### config.mk
export PLATFORM = ihp-sg13g2
export DESIGN_NAME = scc_fetch_queue
export DESIGN_NICKNAME = d
export VERILOG_FILES = /design/src/rtl/scc_fetch_queue.sv
export SDC_FILE = /design/constraint.sdc
export NUM_CORES = 1
export LEC_CHECK = 0
export BUFFER_PORTS_ARGS = -buffer_cell sg13g2_buf_4
export CELL_PAD_IN_SITES_DETAIL_PLACEMENT = 0
export CELL_PAD_IN_SITES_GLOBAL_PLACEMENT = 1
export CORE_UTILIZATION = 50
export DETAILED_ROUTE_END_ITERATION = 10
export GPL_ROUTABILITY_DRIVEN = 0
export PLACE_DENSITY = 0.78
export SLEW_MARGIN = 20
export SYNTH_ARGS = -nofsm -noshare
export SYNTH_HDL_FRONTEND = slang
export SYNTH_SLANG_ARGS = --single-unit
### constraint.sdc
create_clock -name clk -period 2.99 [get_ports clk]
set_clock_uncertainty 0.1 [all_clocks]
set_input_delay 0.1495 -clock clk [delete_from_list [all_inputs] [get_ports clk]]
set_output_delay 0.1495 -clock clk [all_outputs]
set_load 0.005 [all_outputs]
### src/rtl/scc_fetch_queue.sv
// Instruction fetch unit with a DEPTH-entry prefetch queue.
// Owns the fetch PC, issues sequential requests to a 1-cycle-latency
// instruction memory, and buffers returned words with their PCs for decode.
// A redirect flushes the queue and drops the response still in flight.
module scc_fetch_queue #(
  parameter int              XLEN     = 32,
  parameter int              DEPTH    = 4,
  parameter logic [XLEN-1:0] RESET_PC = '0,
  parameter int              ADDR_INC = 4
) (
  input  logic                     clk,
  input  logic                     reset,
  output logic [XLEN-1:0]          in_mem_addr,
  output logic                     in_mem_en,
  input  logic [XLEN-1:0]          in_mem,
  input  logic                     redirect_valid,
  input  logic [XLEN-1:0]          redirect_pc,
  output logic                     out_valid,
  output logic [XLEN-1:0]          out_instr,
  output logic [XLEN-1:0]          out_pc,
  input  logic                     out_ready,
  output logic [$clog2(DEPTH):0]   level
);

  localparam int              PW      = $clog2(DEPTH);
  localparam logic [PW+1:0]   DEPTH_W = (PW+2)'(DEPTH);
  localparam logic [XLEN-1:0] INC_W   = XLEN'(ADDR_INC);

  logic            run_q;
  logic [XLEN-1:0] fetch_pc;
  logic            req_q;
  logic [XLEN-1:0] req_pc_q;
  logic [PW-1:0]   wr_ptr;
  logic [PW-1:0]   rd_ptr;
  logic [PW:0]     level_q;
  logic [XLEN-1:0] instr_mem [DEPTH];
  logic [XLEN-1:0] pc_mem    [DEPTH];

  logic [PW+1:0]   committed;
  logic            push;
  logic            pop;

  // Issue only when every outstanding slot (stored + in flight) fits; a pop
  // in the same cycle is deliberately not credited so the queue cannot overflow.
  // The response landing during a redirect cycle is dropped by gating push;
  // no request issues in the redirect cycle, so nothing stale lands after it.
  always_comb begin
    committed = {1'b0, level_q} + {{(PW+1){1'b0}}, req_q};
    in_mem_en = run_q && !redirect_valid && (committed < DEPTH_W);
    push      = req_q && !redirect_valid;
    pop       = (level_q != '0) && out_ready && !redirect_valid;
  end

  assign in_mem_addr = fetch_pc;
  assign out_valid   = (level_q != '0);
  assign out_instr   = instr_mem[rd_ptr];
  assign out_pc      = pc_mem[rd_ptr];
  assign level       = level_q;

  // PC, request tracking, pointers and occupancy; redirect overrides all.
  always_ff @(posedge clk or negedge reset) begin
    if (!reset) begin
      run_q    <= 1'b0;
      fetch_pc <= RESET_PC;
      req_q    <= 1'b0;
      req_pc_q <= '0;
      wr_ptr   <= '0;
      rd_ptr   <= '0;
      level_q  <= '0;
    end else begin
      run_q <= 1'b1;
      req_q <= in_mem_en;
      if (in_mem_en) begin
        req_pc_q <= fetch_pc;
      end
      if (redirect_valid) begin
        fetch_pc <= redirect_pc;
        wr_ptr   <= '0;
        rd_ptr   <= '0;
        level_q  <= '0;
      end else begin
        if (in_mem_en) begin
          fetch_pc <= fetch_pc + INC_W;
        end
        if (push) begin
          wr_ptr <= wr_ptr + PW'(1);
        end
        if (pop) begin
          rd_ptr <= rd_ptr + PW'(1);
        end
        if (push && !pop) begin
          level_q <= level_q + (PW+1)'(1);
        end else if (pop && !push) begin
          level_q <= level_q - (PW+1)'(1);
        end
      end
    end
  end

  // Queue storage: capture the returned word with the PC that requested it.
  always_ff @(posedge clk or negedge reset) begin
    if (!reset) begin
      for (int i = 0; i < DEPTH; i++) begin
        instr_mem[i] <= '0;
        pc_mem[i]    <= '0;
      end
    end else if (push) begin
      instr_mem[wr_ptr] <= in_mem;
      pc_mem[wr_ptr]    <= req_pc_q;
    end
  end

endmodule

; Word level (Yosys, flattened, before mapping)
; Index checks and enable logic that the tools add are counted.
; W data, S select, Z words.
[classes]
addsub = 6
n_lt_le_gt_ge = 4
n_mux = 19
bitwise_logic = 2
reduce_logical = 16
[ops]
columns = operator, count
row1 = $bwmux W128, 2
row2 = $mux W32, 7
row3 = $bmux W32 S2, 2
row4 = $demux W32 S2, 1
row5 = $add A32 B3 Y32 const B, 1
row6 = $mux W3, 3
row7 = $logic_and A1 B1 Y1, 8
row8 = $mux W2, 4
row9 = $ge A3 B3 Y1 const B, 2
row10 = $not A2 Y3, 2
row11 = $reduce_bool A2 Y1, 3
row12 = $reduce_bool A3 Y1, 2
row13 = $add A2 B1 Y2 const B, 2
row14 = $add A3 B1 Y4, 1
row15 = $lt A4 B3 Y1 const B, 1
row16 = $add A3 B1 Y3 const B, 1
row17 = $logic_not A1 Y1, 3
row18 = $lt A3 B1 Y1 const B, 1
row19 = $sub A3 B1 Y3 const B, 1
[word_totals]
register_bits = 329
input_bits = 68
output_inout_bits = 101
word_cells = 62

; Logic depth before layout (Yosys ltp)
; Gate-level depths: netlist of the first run.
[depth]
ltp_word = 7
depth_mapped = 8
mapped_depth_nobuf = 6

; Least setup slack after synthesis of the first run
; OpenSTA, ideal clock, no wires.
[synth_timing]
kind = register to register
startpoint = reg fetch_pc[11], in the netlist in_mem_addr[11]
endpoint = reg fetch_pc[31], in the netlist in_mem_addr[31]
setup_time_ns = 0.122
arrival_time_ns = 1.144
required_ns = 2.768
path_slack_ns = 1.624
path_stages_with_launch = 7
n_path_buf = 1
synth_period_minus_slack_ns = 1.366
cell_sequence = dfrbpq_1 -> nand4_1 -> nor4_2 -> nand3_1 -> buf_4 -> nor4_2 -> mux2_1
[synth_between]
elab_chain_cells = 3
[synth_rtl]
columns = element, line
row1 = "start, declared", 30  ; logic [XLEN-1:0] fetch_pc;
row2 = "start signal, assigned", 77  ; fetch_pc <= redirect_pc;
row3 = "start signal, assigned", 83  ; fetch_pc <= fetch_pc + INC_W;
row4 = $add A32 B3 Y32, 83
row5 = $mux W32, 82  ; if (in_mem_en) begin
row6 = $mux W32, 76  ; if (redirect_valid) begin
; Every way passes these cells. The select of a mux whose other input is x is not followed.
; A chain may end at the register's enable or synchronous reset.

; Worst setup path in the final report of the first run
[layout_timing]
startpoint = reg rd_ptr[0]
endpoint = out out_pc[7]
[layout_between]
elab_chain_cells = 4
[layout_rtl]
columns = element, line
row1 = "start, declared", 34  ; logic [PW-1:0] rd_ptr;
row2 = "start signal, assigned", 89  ; rd_ptr <= rd_ptr + PW'(1);
row3 = $not A2 Y3 (implied by the code), 57  ; assign out_pc = pc_mem[rd_ptr];
row4 = $bmux W32 S2, 57
row5 = $mux W32 (implied by the code) (2 in series), 57
row6 = "end, declared", 20  ; output logic [XLEN-1:0] out_pc,
; Every way passes these cells. The select of a mux whose other input is x is not followed.

==> summary.md, run 1 <==
| Metric | Value |
|---|---|
| Post-Layout Cell Count | approximately 1.4k |
| Row count | 60 |
| Die height | 266 um |
| Post-layout minimum cycle time | 2.02 ns |
| Worst slew margin | 0.810 |
| Die width | between 200 and 300 um |
| Residual DRC count | 0 |
| Root Buffer | buf_8 |
| #FFs+latches synth | approximately 330 |
| Post-synth cell types | 33 |
| Skew-Pair Late Insertion Delay | 0.31 ns |
| Post-layout util | 0.629 |
| Most common cell after layout, fill and taps aside | dfrbpq_1 |
| WP data arrival | around 1.8 ns |
| Die area | approximately 71000 um2 |
| Power Dens Cells | 409 nW/um2 |
| Drt first pass iters | 4 |
| Mapped Avg Cell Area | 26.7 um2 |
| Critical path class | register to primary output |
| Post-synthesis instance total | 999 |
| Final WL | ~48 mm |
| Total negative setup slack | 0 ns |
| Vias in the first global route | ~10k |
| Static Leak | between 1500 and 2000 nW |
| DRT Metal2 WL | 24.5 mm |
| Synth warn | 1 |
| Vias | around 9k |
| Type of origin of the critical path | register |
| Initial drt markers | 366 |
| N_diodes | 0 |
| Crit end category | primary output |
| Cts hold-fix bufs | a little over 60 |
| Pins over their fanout limit | 0 |
| Max Root-Sink Buffers | 3 |
| Post-synthesis net count | approximately 1.1k |
| Setup Fix Bufs, Post-CTS | 0 |
| Cts bufs inserted | 51 |
| Power Total | 13.4 mW |
| Port Buffers | 168 |
| CP peak stage delay | 0.40 ns |
| Worst slack at placement | between 1 and 1.5 ns |
| Commonest non-fill, non-tap cells in the layout | dfrbpq_1, mux2_1, buf_4, buf_1, mux4_1 |
| Worst path slowest cell | buf_1 |
| Final critical-path share of the clock period | 0.675 |
| Tot GR Track Use | 0.0885 |
| Setup WS post-layout | around 0.97 ns |
| Share of cells above drive strength 1 | 0.182 |
| Worst slew pin tran | 0.476 ns |
| Synthesis-to-finish area growth | 23.2% |
| CTS tree | done |
| Outcome | finished clean |
| Fin. max-slew vios | 0 |
| Max Cap Viol | 0 |
| DP Wirelength | 35.9 mm |
| Initial antenna violation count | 0 |
| Wirelength per Cell | 35.2 um |
| Synth top area cells | dfrbpq_1, mux2_1, mux4_1, buf_2, o21ai_1 |
| Nets | 1413 |
| Via/cell ratio | about 6.7 |
| Placed Cells | 1231 |
| Hold/Removal Path Class | input port to register |
| Yosys top cell area share | 0.604 |
| CTS H-tree lvls | 3 |
| FF-to-FF setup slack | 1.10 ns |
| CP required | 2.74 ns |
| Starting Density | 0.511 |
| First-pass GRT wire length | around 74 mm |
| Wire length on Metal3 | between 20 and 25 mm |
| Critical-path cell list | buf_2 > buf_1 > mux4_1 > buf_4 |
| Synthesized area | 26700 um2 |
| F_max | 496 MHz |
| CTS resizes | 0 |
| Final Hold Violating Endpoints | 0 |
| Largest net degree at the start of global routing | 9 |
| Crit-path max FO | 8 |
| Maximum VDD drop | roughly 4.7 mV |
| Core area | ~52000 um2 |
| Post-route ant nets | 0 |
| Clock sink count | about 330 |
| Register area share after synthesis | 0.604 |
| WP buf/inv | 3 |
| Routed wire length on Metal4 | 344 um |
| Clk pin slew, worst setup/hold paths | 0.03 ns |
| I/O pins | between 150 and 200 |
| Final setup vio count | 0 |
| RSZ-0062 raised after global routing | no |
| Grt ovf | 0 |
| Tap Cells | 0 |
| Worst path top cell family by delay | buffers and inverters |
| Post-synth top area cell | dfrbpq_1 |
==> power by group <==
group | switching (mW) | internal (mW)
clock | 1.27 | 2.59
sequential | 0.362 | 7.02
combinational | 0.708 | 1.49
==> worst register-to-register path, stage delays in order, from the launching register on <==
cell and delay (ns):
dfrbpq_1 0.24, nand4_1 0.42, nor4_2 0.24, nand3_1 0.40, nor4_2 0.17, mux2_1 0.19
==> registers in the layout (all words and copies together) (netlist names) <==
| name | cells |
|---|---|
| rd_ptr | 2 |
| run_q | 1 |
| req_pc_q | 32 |
| instr_mem | 128 |
| pc_mem | 128 |
| level | 3 |
| in_mem_addr | 32 |
| wr_ptr | 2 |
| req_q | 1 |
==> per-stage QoR <==
step,cell area (um2),hold WS [ns]
floorplan,26700,0.147
global placement,29400,0.207
detailed placement,29400,0.210
CTS,32900,0.000123
global route,32900,0.00265
finish,32900,0.0319
==> metal layers <==
metal   track usage  part of all wire
Metal2        0.208              0.51
Metal3        0.151              0.48
Metal4     0.000183            0.0072
Metal5            0                 0
==> synthesized netlist by cell type <==
| cell | n |
|---|---|
| dfrbpq_1 | 329 |
| mux2_1 | 279 |
| mux4_1 | 64 |
| nand2_1 | 44 |
| buf_2 | 43 |
| o21ai_1 | 36 |
| buf_1 | 26 |
| nand3_1 | 25 |
| nor2_1 | 23 |
| a22oi_1 | 18 |
| inv_1 | 17 |
| a21oi_1 | 14 |
| nand2b_1 | 8 |
| nand4_1 | 8 |
| nor2b_1 | 8 |
| nor3_1 | 6 |
| xor2_1 | 6 |
| buf_4 | 5 |
| nor4_2 | 5 |
| xnor2_1 | 5 |
| nand3b_1 | 4 |
| nor4_1 | 4 |
| or3_1 | 4 |
| and3_1 | 3 |
| buf_8 | 3 |
| a21o_1 | 2 |
| inv_2 | 2 |
| mux2_2 | 2 |
| or4_1 | 2 |
| and2_1 | 1 |
| nor3_2 | 1 |
| or2_1 | 1 |
| tiehi | 1 |
==> path summary, 6_finish.rpt <==
path                                 start              end  cells past startpoint
max                              rd_ptr[0]        out_pc[7]                      4
min                        redirect_pc[29]  in_mem_addr[29]                      4
max reg2reg                 in_mem_addr[3]  in_mem_addr[29]                      5
min reg2reg                     pc_mem[51]       pc_mem[51]                      1
max in group asynchronous            reset       pc_mem[16]                      5
min in group asynchronous            reset     req_pc_q[25]                      2
==> logic make-up after synthesis <==
family | synth area share
buf+inv | 0.0311
flops | 0.604
compound gates | 0.0253
xor+xnor | 0.00598
other cells | 0.000272
mux | 0.283
simple gates | 0.0508
==> final cells by class <==
type                       instances  area [um2]
sequential                       329       16100
clock inverter                     1        5.44
fill                            2278       19400
timing repair buffer             370        4480
tie                                1        7.26
multi-input combinational        573        9730
inverter                          19         107
clock buffer                      58        2430
Power figures use the tool's default switching activity.
==> inputs of run 2 (changes only) <==
==> constraint.sdc (replaced) <==
create_clock -name clk -period 1.9 [get_ports clk]
set_clock_uncertainty 0.1 [all_clocks]
set_input_delay 0.095 -clock clk [delete_from_list [all_inputs] [get_ports clk]]
set_output_delay 0.095 -clock clk [all_outputs]
set_load 0.005 [all_outputs]
==> run 2 against run 1 <==
  * Critical path type unchanged
  * Sequential cell count did not move
  * Critical endpoint is now out_instr[1]
  * Global-route usage rose by 0.054 points
  * Sequential power rose by 57%
  * Critical path depth fell by 1
  * Highest routed layer unchanged
  * Hold slack improved by 0.0098 ns
==> summary.md, run 2 (same netlist as run 1, synthesis figures left out) <==
| Metric | Value |
|---|---|
| Nets | 1437 (was 1413) |
| Synthesis-to-finish area growth | 24.5% (was 23.2%) |
| F_max | approximately 600 MHz |
| Fin. max-slew vios | 0 (unchanged) |
| Multi-input logic area | 9730 um2 (unchanged) |
| Commonest non-fill, non-tap cells in the layout | dfrbpq_1, mux2_1, buf_4, buf_1, dlygate4sd3_1 (was dfrbpq_1, mux2_1, buf_4, buf_1, mux4_1) |
| Final critical-path share of the clock period | 0.884 |
| Worst path slowest cell | buf_1 (unchanged) |
| CTS resizes | 0 (unchanged) |
| Maximum VDD drop | 8.50 mV (was 4.69 mV) |
| Tap Cells | 0 (unchanged) |
| Via/cell ratio | 6.53 (was 6.66) |
| Worst slew margin | 0.825 (was 0.810) |
| Vias in the first global route | 10.3k (about the same) |
| Type of origin of the critical path | register (unchanged) |
| Grt ovf | 0 (unchanged) |
| Power Dens Cells | 637 nW/um2 (was 409 nW/um2) |
| Clk pin slew, worst setup/hold paths | 0.03 ns (about the same) |
| Clock sink count | 329 (unchanged) |
| Wirelength per Cell | 34.9 um (was 35.2 um) |
| Initial drt markers | 363 (was 366) |
| Hold/Removal Path Class | input port to asynchronous set/reset pin (was input port to register) |
| Pins over their fanout limit | 0 (unchanged) |
| Row count | 60 (unchanged) |
| Fin area | 33200 um2 (was 32900 um2) |
| CP peak stage delay | 0.41 ns (was 0.40 ns) |
| Setup Fix Bufs, Post-CTS | 0 (unchanged) |
| Initial antenna violation count | 0 (unchanged) |
| CP required | 1.70 ns (was 2.74 ns) |
| Max Cap Viol | 0 (unchanged) |
| Starting Density | 0.511 (unchanged) |
| Post-Layout Cell Count | 1375 (was 1351) |
| Largest net degree at the start of global routing | 9 (unchanged) |
| Share of cells above drive strength 1 | 0.199 (was 0.182) |
| Placed Cells | 1249 (was 1231) |
| WHS | 0.0417 ns (was 0.0319 ns) |
| Top flop regs | instr_mem: 128 flops, pc_mem: 128 flops (unchanged) |
| First-pass GRT wire length | 74.2 mm (was 73.9 mm) |
| RSZ-0062 raised after global routing | no (unchanged) |
| Worst r2r path cells | 6 (was 5) |
| Tot GR Track Use | 0.0890 (was 0.0885) |
| Post-layout minimum cycle time | 1.68 ns |
| Worst slew pin tran | 0.440 ns (was 0.476 ns) |
| Critical path class | register to primary output (unchanged) |
| Root Buffer | buf_8 (unchanged) |
| Post-route ant nets | 0 (unchanged) |
| N_diodes | 0 (unchanged) |
| Skew-Pair Late Insertion Delay | 0.31 ns (about the same) |
| Reg2Reg Launch Point | in_mem_addr[4] (was in_mem_addr[3]) |
| I/O pins | 169 (unchanged) |
| Port Buffers | 168 (unchanged) |
| Final WL | 48.0 mm (was 47.6 mm) |
| Register area | 16100 um2 (unchanged) |
| Total negative setup slack | 0 ns (unchanged) |
| Cts bufs inserted | 51 (unchanged) |
| Fillers | 2282 (was 2278) |
| Crit end category | primary output (unchanged) |
| WP data arrival | 1.48 ns (was 1.77 ns) |
| Core area | 52300 um2 (unchanged) |
| Drt first pass iters | 6 (was 4) |
| Die width | 266 um (unchanged) |
| Final setup vio count | 0 (unchanged) |
| DP Wirelength | 35.6 mm (was 35.9 mm) |
| Outcome | finished clean (unchanged) |
| Final Hold Violating Endpoints | 0 (unchanged) |
| Crit-path max FO | 8 (unchanged) |
| Max Root-Sink Buffers | 3 (unchanged) |
| CTS tree | done (unchanged) |
| CTS H-tree lvls | 3 (unchanged) |
| Most common cell after layout, fill and taps aside | dfrbpq_1 (unchanged) |
| Area after DPL | 29700 um2 (was 29400 um2) |
| Die area | 70800 um2 (unchanged) |
| CP Launch Point | rd_ptr[0] (unchanged) |
| Critical-path cell list | buf_1 > mux4_1 > buf_4 (was buf_2 > buf_1 > mux4_1 > buf_4) |
| Static Leak | 1490 nW (was 1510 nW) |
| Vias | 8975 (was 8998) |
| Residual DRC count | 0 (unchanged) |
| Die height | 266 um (unchanged) |
-- run 2: cell count changes in the layout (fill, tap and decap cells not counted) --
cell | previous run | this run
buf_1 | 131 | 122
buf_4 | 168 | 174
dlygate4sd3_1 | 61 | 67
buf_8 | 9 | 12
buf_2 | 10 | 28
-- run 2: routing by layer --
metal	vias up	wire length [um]	part of all wire	global-route usage
Metal5	-	0	0	0
Metal4	0	265	0.0055	0
Metal3	48	22700	0.47	0.153
Metal2	4197	25100	0.52	0.207
Metal1	4730	-	-	-
-- run 2: final timing paths --
check | endpoint | slack, ns
min reg2reg | instr_mem[36] | 0.21
max | out_instr[1] | 0.22
max reg2reg | in_mem_addr[29] | 0.30
min in group clk | instr_mem[36] | 0.21
max in group asynchronous | instr_mem[59] | 1.08
min | in_mem_addr[19] | 0.04
-- run 2: what timing repair did --
action,4_1_cts,5_1_grt
endpoints found under the hold margin,167,0
setup endpoints to repair,0,0
hold buffers,67,0
-- run 2: critical path: cells and delay by family, from the launching register on --
kind / cells / cell delay (ns)
buf+inv: 2 / 0.50
flops: 1 / 0.32
mux: 1 / 0.35
-- run 2: area by class of cell --
type	count	area share
Clock buffer	58	0.0733
Clock inverter	1	0.000164
Tie cell	1	0.000218
Multi-Input combinational cell	573	0.293
Sequential cell	329	0.485
Timing Repair Buffer	394	0.145
Inverter	19	0.00322
-- run 2: through the flow --
step                utilization  setup slack [ns]  power (mW)
floorplan                     -             0.534        13.5
global route              0.636            0.0812        21.9
global placement          0.568             0.325        15.1
CTS                       0.636             0.152        21.3
detailed placement        0.568             0.312        15.1
finish                    0.636             0.221        21.2
-- run 2: report_power, final --
part           internal, mW  switching [mW]
registers              11.0           0.562
logic                  2.37            1.12
clock network          4.07            2.01
==> inputs of run 3 (changes only) <==
--- a/config.mk
+++ b/config.mk
@@ -5,13 +5,14 @@
 export SDC_FILE = /design/constraint.sdc
 export NUM_CORES = 1
 export LEC_CHECK = 0
+export ABC_AREA = 1
 export BUFFER_PORTS_ARGS = -buffer_cell sg13g2_buf_4
 export CELL_PAD_IN_SITES_DETAIL_PLACEMENT = 0
 export CELL_PAD_IN_SITES_GLOBAL_PLACEMENT = 1
-export CORE_UTILIZATION = 50
+export CORE_UTILIZATION = 47
 export DETAILED_ROUTE_END_ITERATION = 10
 export GPL_ROUTABILITY_DRIVEN = 0
-export PLACE_DENSITY = 0.78
+export PLACE_DENSITY = 0.85
 export SLEW_MARGIN = 20
 export SYNTH_ARGS = -nofsm -noshare
 export SYNTH_HDL_FRONTEND = slang
==> run 3 against run 2 <==
  * The flow now finishes with violations (setup timing)
  * Global-route usage rose by 0.48 points
  * Die area rose by 5.9%
  * Synthesized area rose by 0.36%
  * Cell count rose by 52%
  * Synthesized cell count rose by 63%
  * First-iteration DRC count rose by 61%
  * Power rose by 12%
  * Core utilization fell by 2.4 points
  * Maximum frequency fell by 25%
  * Clock power barely moved
  * Wire length rose by 14%
  * Critical path type is now register to register
==> summary.md, run 3 <==
| Metric | Value |
|---|---|
| Initial drt markers | 586 (was 363) |
| Starting Density | 0.480 (was 0.511) |
| Pins over their fanout limit | 0 (unchanged) |
| Drt first pass iters | 5 (was 6) |
| CTS tree | done (unchanged) |
| F_max | 447 MHz (was 595 MHz) |
| Post-layout util | 0.612 (was 0.636) |
| Cts bufs inserted | 51 (unchanged) |
| Worst slew pin tran | 0.399 ns (was 0.440 ns) |
| Critical path class | register to register (was register to primary output) |
| Simple-gate share of the synthesized area | 0.146 (was 0.0508) |
| Grt ovf | 0 (unchanged) |
| First-pass GRT wire length | 86.6 mm (was 74.2 mm) |
| Max Cap Viol | 0 (unchanged) |
| Placed Cells | 1950 (was 1249) |
| Count leader, synth | nand2_1 (was dfrbpq_1) |
| Yosys top cell area share | 0.602 (was 0.604) |
| Outcome | complete, but fails checks (was finished clean) |
| Root Buffer | buf_8 (unchanged) |
| Post-synth top area cell | dfrbpq_1 (unchanged) |
| N_diodes | 0 (unchanged) |
| Violated checks | setup timing |
| Area after DPL | 30400 um2 (was 29700 um2) |
| Share of cells above drive strength 1 | 0.136 (was 0.199) |
| Synthesis-to-finish area growth | 27.4% (was 24.5%) |
| Maximum VDD drop | 10.2 mV (was 8.50 mV) |
| Power Dens Cells | 692 nW/um2 (was 637 nW/um2) |
| RSZ-0062 raised after global routing | yes (was no) |
| Post-layout minimum cycle time | 2.24 ns (was 1.68 ns) |
| Port Buffers | 168 (unchanged) |
| Clk pin slew, worst setup/hold paths | 0.03 ns (about the same) |
| Type of origin of the critical path | register (unchanged) |
| Max Root-Sink Buffers | 3 (unchanged) |
| Tap Cells | 0 (unchanged) |
| Die height | 274 um (was 266 um) |
| Post-synth cell types | 24 (was 33) |
| Static Leak | 1620 nW (was 1490 nW) |
| Synth warn | 1 (unchanged) |
| Skew-Pair Late Insertion Delay | 0.32 ns (was 0.31 ns) |
| Core area | 55800 um2 (was 52300 um2) |
| #FFs+latches synth | 329 (unchanged) |
| WP data arrival | 2.33 ns (was 1.48 ns) |
| Post-route ant nets | 0 (unchanged) |
| Commonest cells post-synth | nand2_1, dfrbpq_1, o21ai_1 (was dfrbpq_1, mux2_1, mux4_1) |
| I/O pins | 169 (unchanged) |
| Proportion of synthesized area in mux cells | 0 (was 0.283) |
| Post-synthesis net count | 1700 (was 1067) |
| Most common cell after layout, fill and taps aside | nand2_1 (was dfrbpq_1) |
| Nets | 2152 (was 1437) |
| Crit-path max FO | 3 (was 8) |
| Via/cell ratio | 6.17 (was 6.53) |
| Synth top area cells | dfrbpq_1, nand2_1, o21ai_1, a21oi_1, a22oi_1 (was dfrbpq_1, mux2_1, mux4_1, buf_2, o21ai_1) |
| Die width | 274 um (was 266 um) |
| Worst slew margin | 0.841 (was 0.825) |
| Row count | 62 (was 60) |
| Mapped Avg Cell Area | 16.4 um2 (was 26.7 um2) |
| Residual DRC count | 0 (unchanged) |
| Largest net degree at the start of global routing | 9 (unchanged) |
| Largest family of logic cells by synthesized area | compound AO/OA/AOI/OAI gates (was multiplexers) |
| Fin area | 34100 um2 (was 33200 um2) |
| Initial antenna violation count | 0 (unchanged) |
| Crit end category | register (was primary output) |
| Post-synthesis instance total | 1632 (was 999) |
| Compound-cell area share of the yosys netlist | 0.190 (was 0.0253) |
| Vias | 12.9k (was 8975) |
| Hold/Removal Path Class | input port to asynchronous set/reset pin (unchanged) |
| Post-synthesis xor/xnor area fraction | 0.00650 (was 0.00598) |
| Vias in the first global route | 13.1k (was 10.3k) |
| Synthesized area | 26800 um2 (was 26700 um2) |
| Setup WS post-layout | -0.335 ns (was 0.221 ns) |
| Final critical-path share of the clock period | 1.18 (was 0.884) |
| Commonest non-fill, non-tap cells in the layout | nand2_1, dfrbpq_1, o21ai_1, buf_1, buf_4 (was dfrbpq_1, mux2_1, buf_4, buf_1, dlygate4sd3_1) |
| Post-Layout Cell Count | 2090 (was 1375) |
| Register area share after synthesis | 0.602 (was 0.604) |
| Final WL | 55.0 mm (was 48.0 mm) |
| Tot GR Track Use | 0.0938 (was 0.0890) |
| Fin. max-slew vios | 0 (unchanged) |
| Clock sink count | 329 (unchanged) |
| Wirelength per Cell | 26.3 um (was 34.9 um) |
| Final setup vio count | 11 (was 0) |
| DP Wirelength | 41.3 mm (was 35.6 mm) |
| Top flop regs | instr_mem: 128 flops, pc_mem: 128 flops (unchanged) |
| Fillers | 2757 (was 2282) |
| Synth Flop Type | dfrbpq_1 (unchanged) |
| Die area | 74900 um2 (was 70800 um2) |
| CTS H-tree lvls | 3 (unchanged) |
| Final Hold Violating Endpoints | 0 (unchanged) |
| CP required | 1.99 ns (was 1.70 ns) |
## run 3: through the flow
stage	setup TNS [ns]	hold WS (ns)	setup WS, ns	total power [mW]
after floorplan	-4.04	0.0920	-0.568	14.9
after global placement	-0.721	0.159	-0.147	17.4
after detailed placement	-1.33	0.162	-0.229	17.5
after CTS	-1.66	0.0131	-0.224	23.7
after global routing	-4.72	0.0103	-0.532	24.6
final	-2.29	0.0240	-0.335	23.6
## run 3: worst paths after layout
| path | from | to | slack [ns] | depth (start not counted) |
|---|---|---|---|---|
| max in group asynchronous | reset | instr_mem[16] | 1.14 | 4 |
| min | reset | pc_mem[13] | 0.02 | 2 |
| max | in_mem_addr[3] | in_mem_addr[30] | -0.34 | 16 |
| max reg2reg | in_mem_addr[3] | in_mem_addr[30] | -0.34 | 16 |
| min reg2reg | instr_mem[48] | instr_mem[48] | 0.19 | 2 |
| min in group clk | instr_mem[48] | instr_mem[48] | 0.19 | 2 |
## run 3: final cells by class
type | count | area (um2) | share of cell area
Timing Repair Buffer | 519 | 5750 | 0.168
Inverter | 109 | 602 | 0.0177
Sequential cell | 329 | 16100 | 0.473
Multi-Input combinational cell | 1073 | 9200 | 0.270
Tie cell | 1 | 7.26 | 0.000213
Clock inverter | 1 | 5.44 | 0.000160
Clock buffer | 58 | 2430 | 0.0714
## run 3: cell families (layout without fill, tap and decap cells)
kind of cell,after synthesis,count (layout)
AO/OA/AOI/OAI,543,543
AND/OR/NAND/NOR,518,518
flip-flops,329,329
buffers and inverters,229,687
XOR/XNOR,12,12
other,1,1
## run 3: what timing repair did
action | 4_1_cts | 5_1_grt
pin swaps | 1 | 4
hold buffers | 66 | 0
setup buffers | 13 | 6
gates resized for setup | 5 | 14
endpoints found under the setup margin | 9 | 20
hold endpoints to repair | 163 | 0
## run 3: critical path: stages, from the launching register on
cell and delay [ns]:
dfrbpq_2 0.18, nand2_2 0.06, nor3_2 0.10, nand4_1 0.19, nor3_2 0.13, nand4_1 0.11
buf_2 0.11, nor3_2 0.08, nand4_1 0.15, nor3_2 0.11, nand4_1 0.18, nor3_2 0.16
buf_2 0.13, nand4_1 0.12, nand2_1 0.08, buf_1 0.08, o21ai_1 0.05
## run 3: power breakdown
group	internal, mW	total, mW	switching, mW
registers	12.1	12.8	0.728
logic	2.20	4.72	2.52
clock network	4.07	6.09	2.02
## run 3: layer usage
metal,global-route usage,vias to the layer above,routed length (um)
Metal1,-,6658,-
Metal4,0.000340,2,1220
Metal3,0.156,242,25400
Metal2,0.225,5986,28400
Metal5,0,-,8
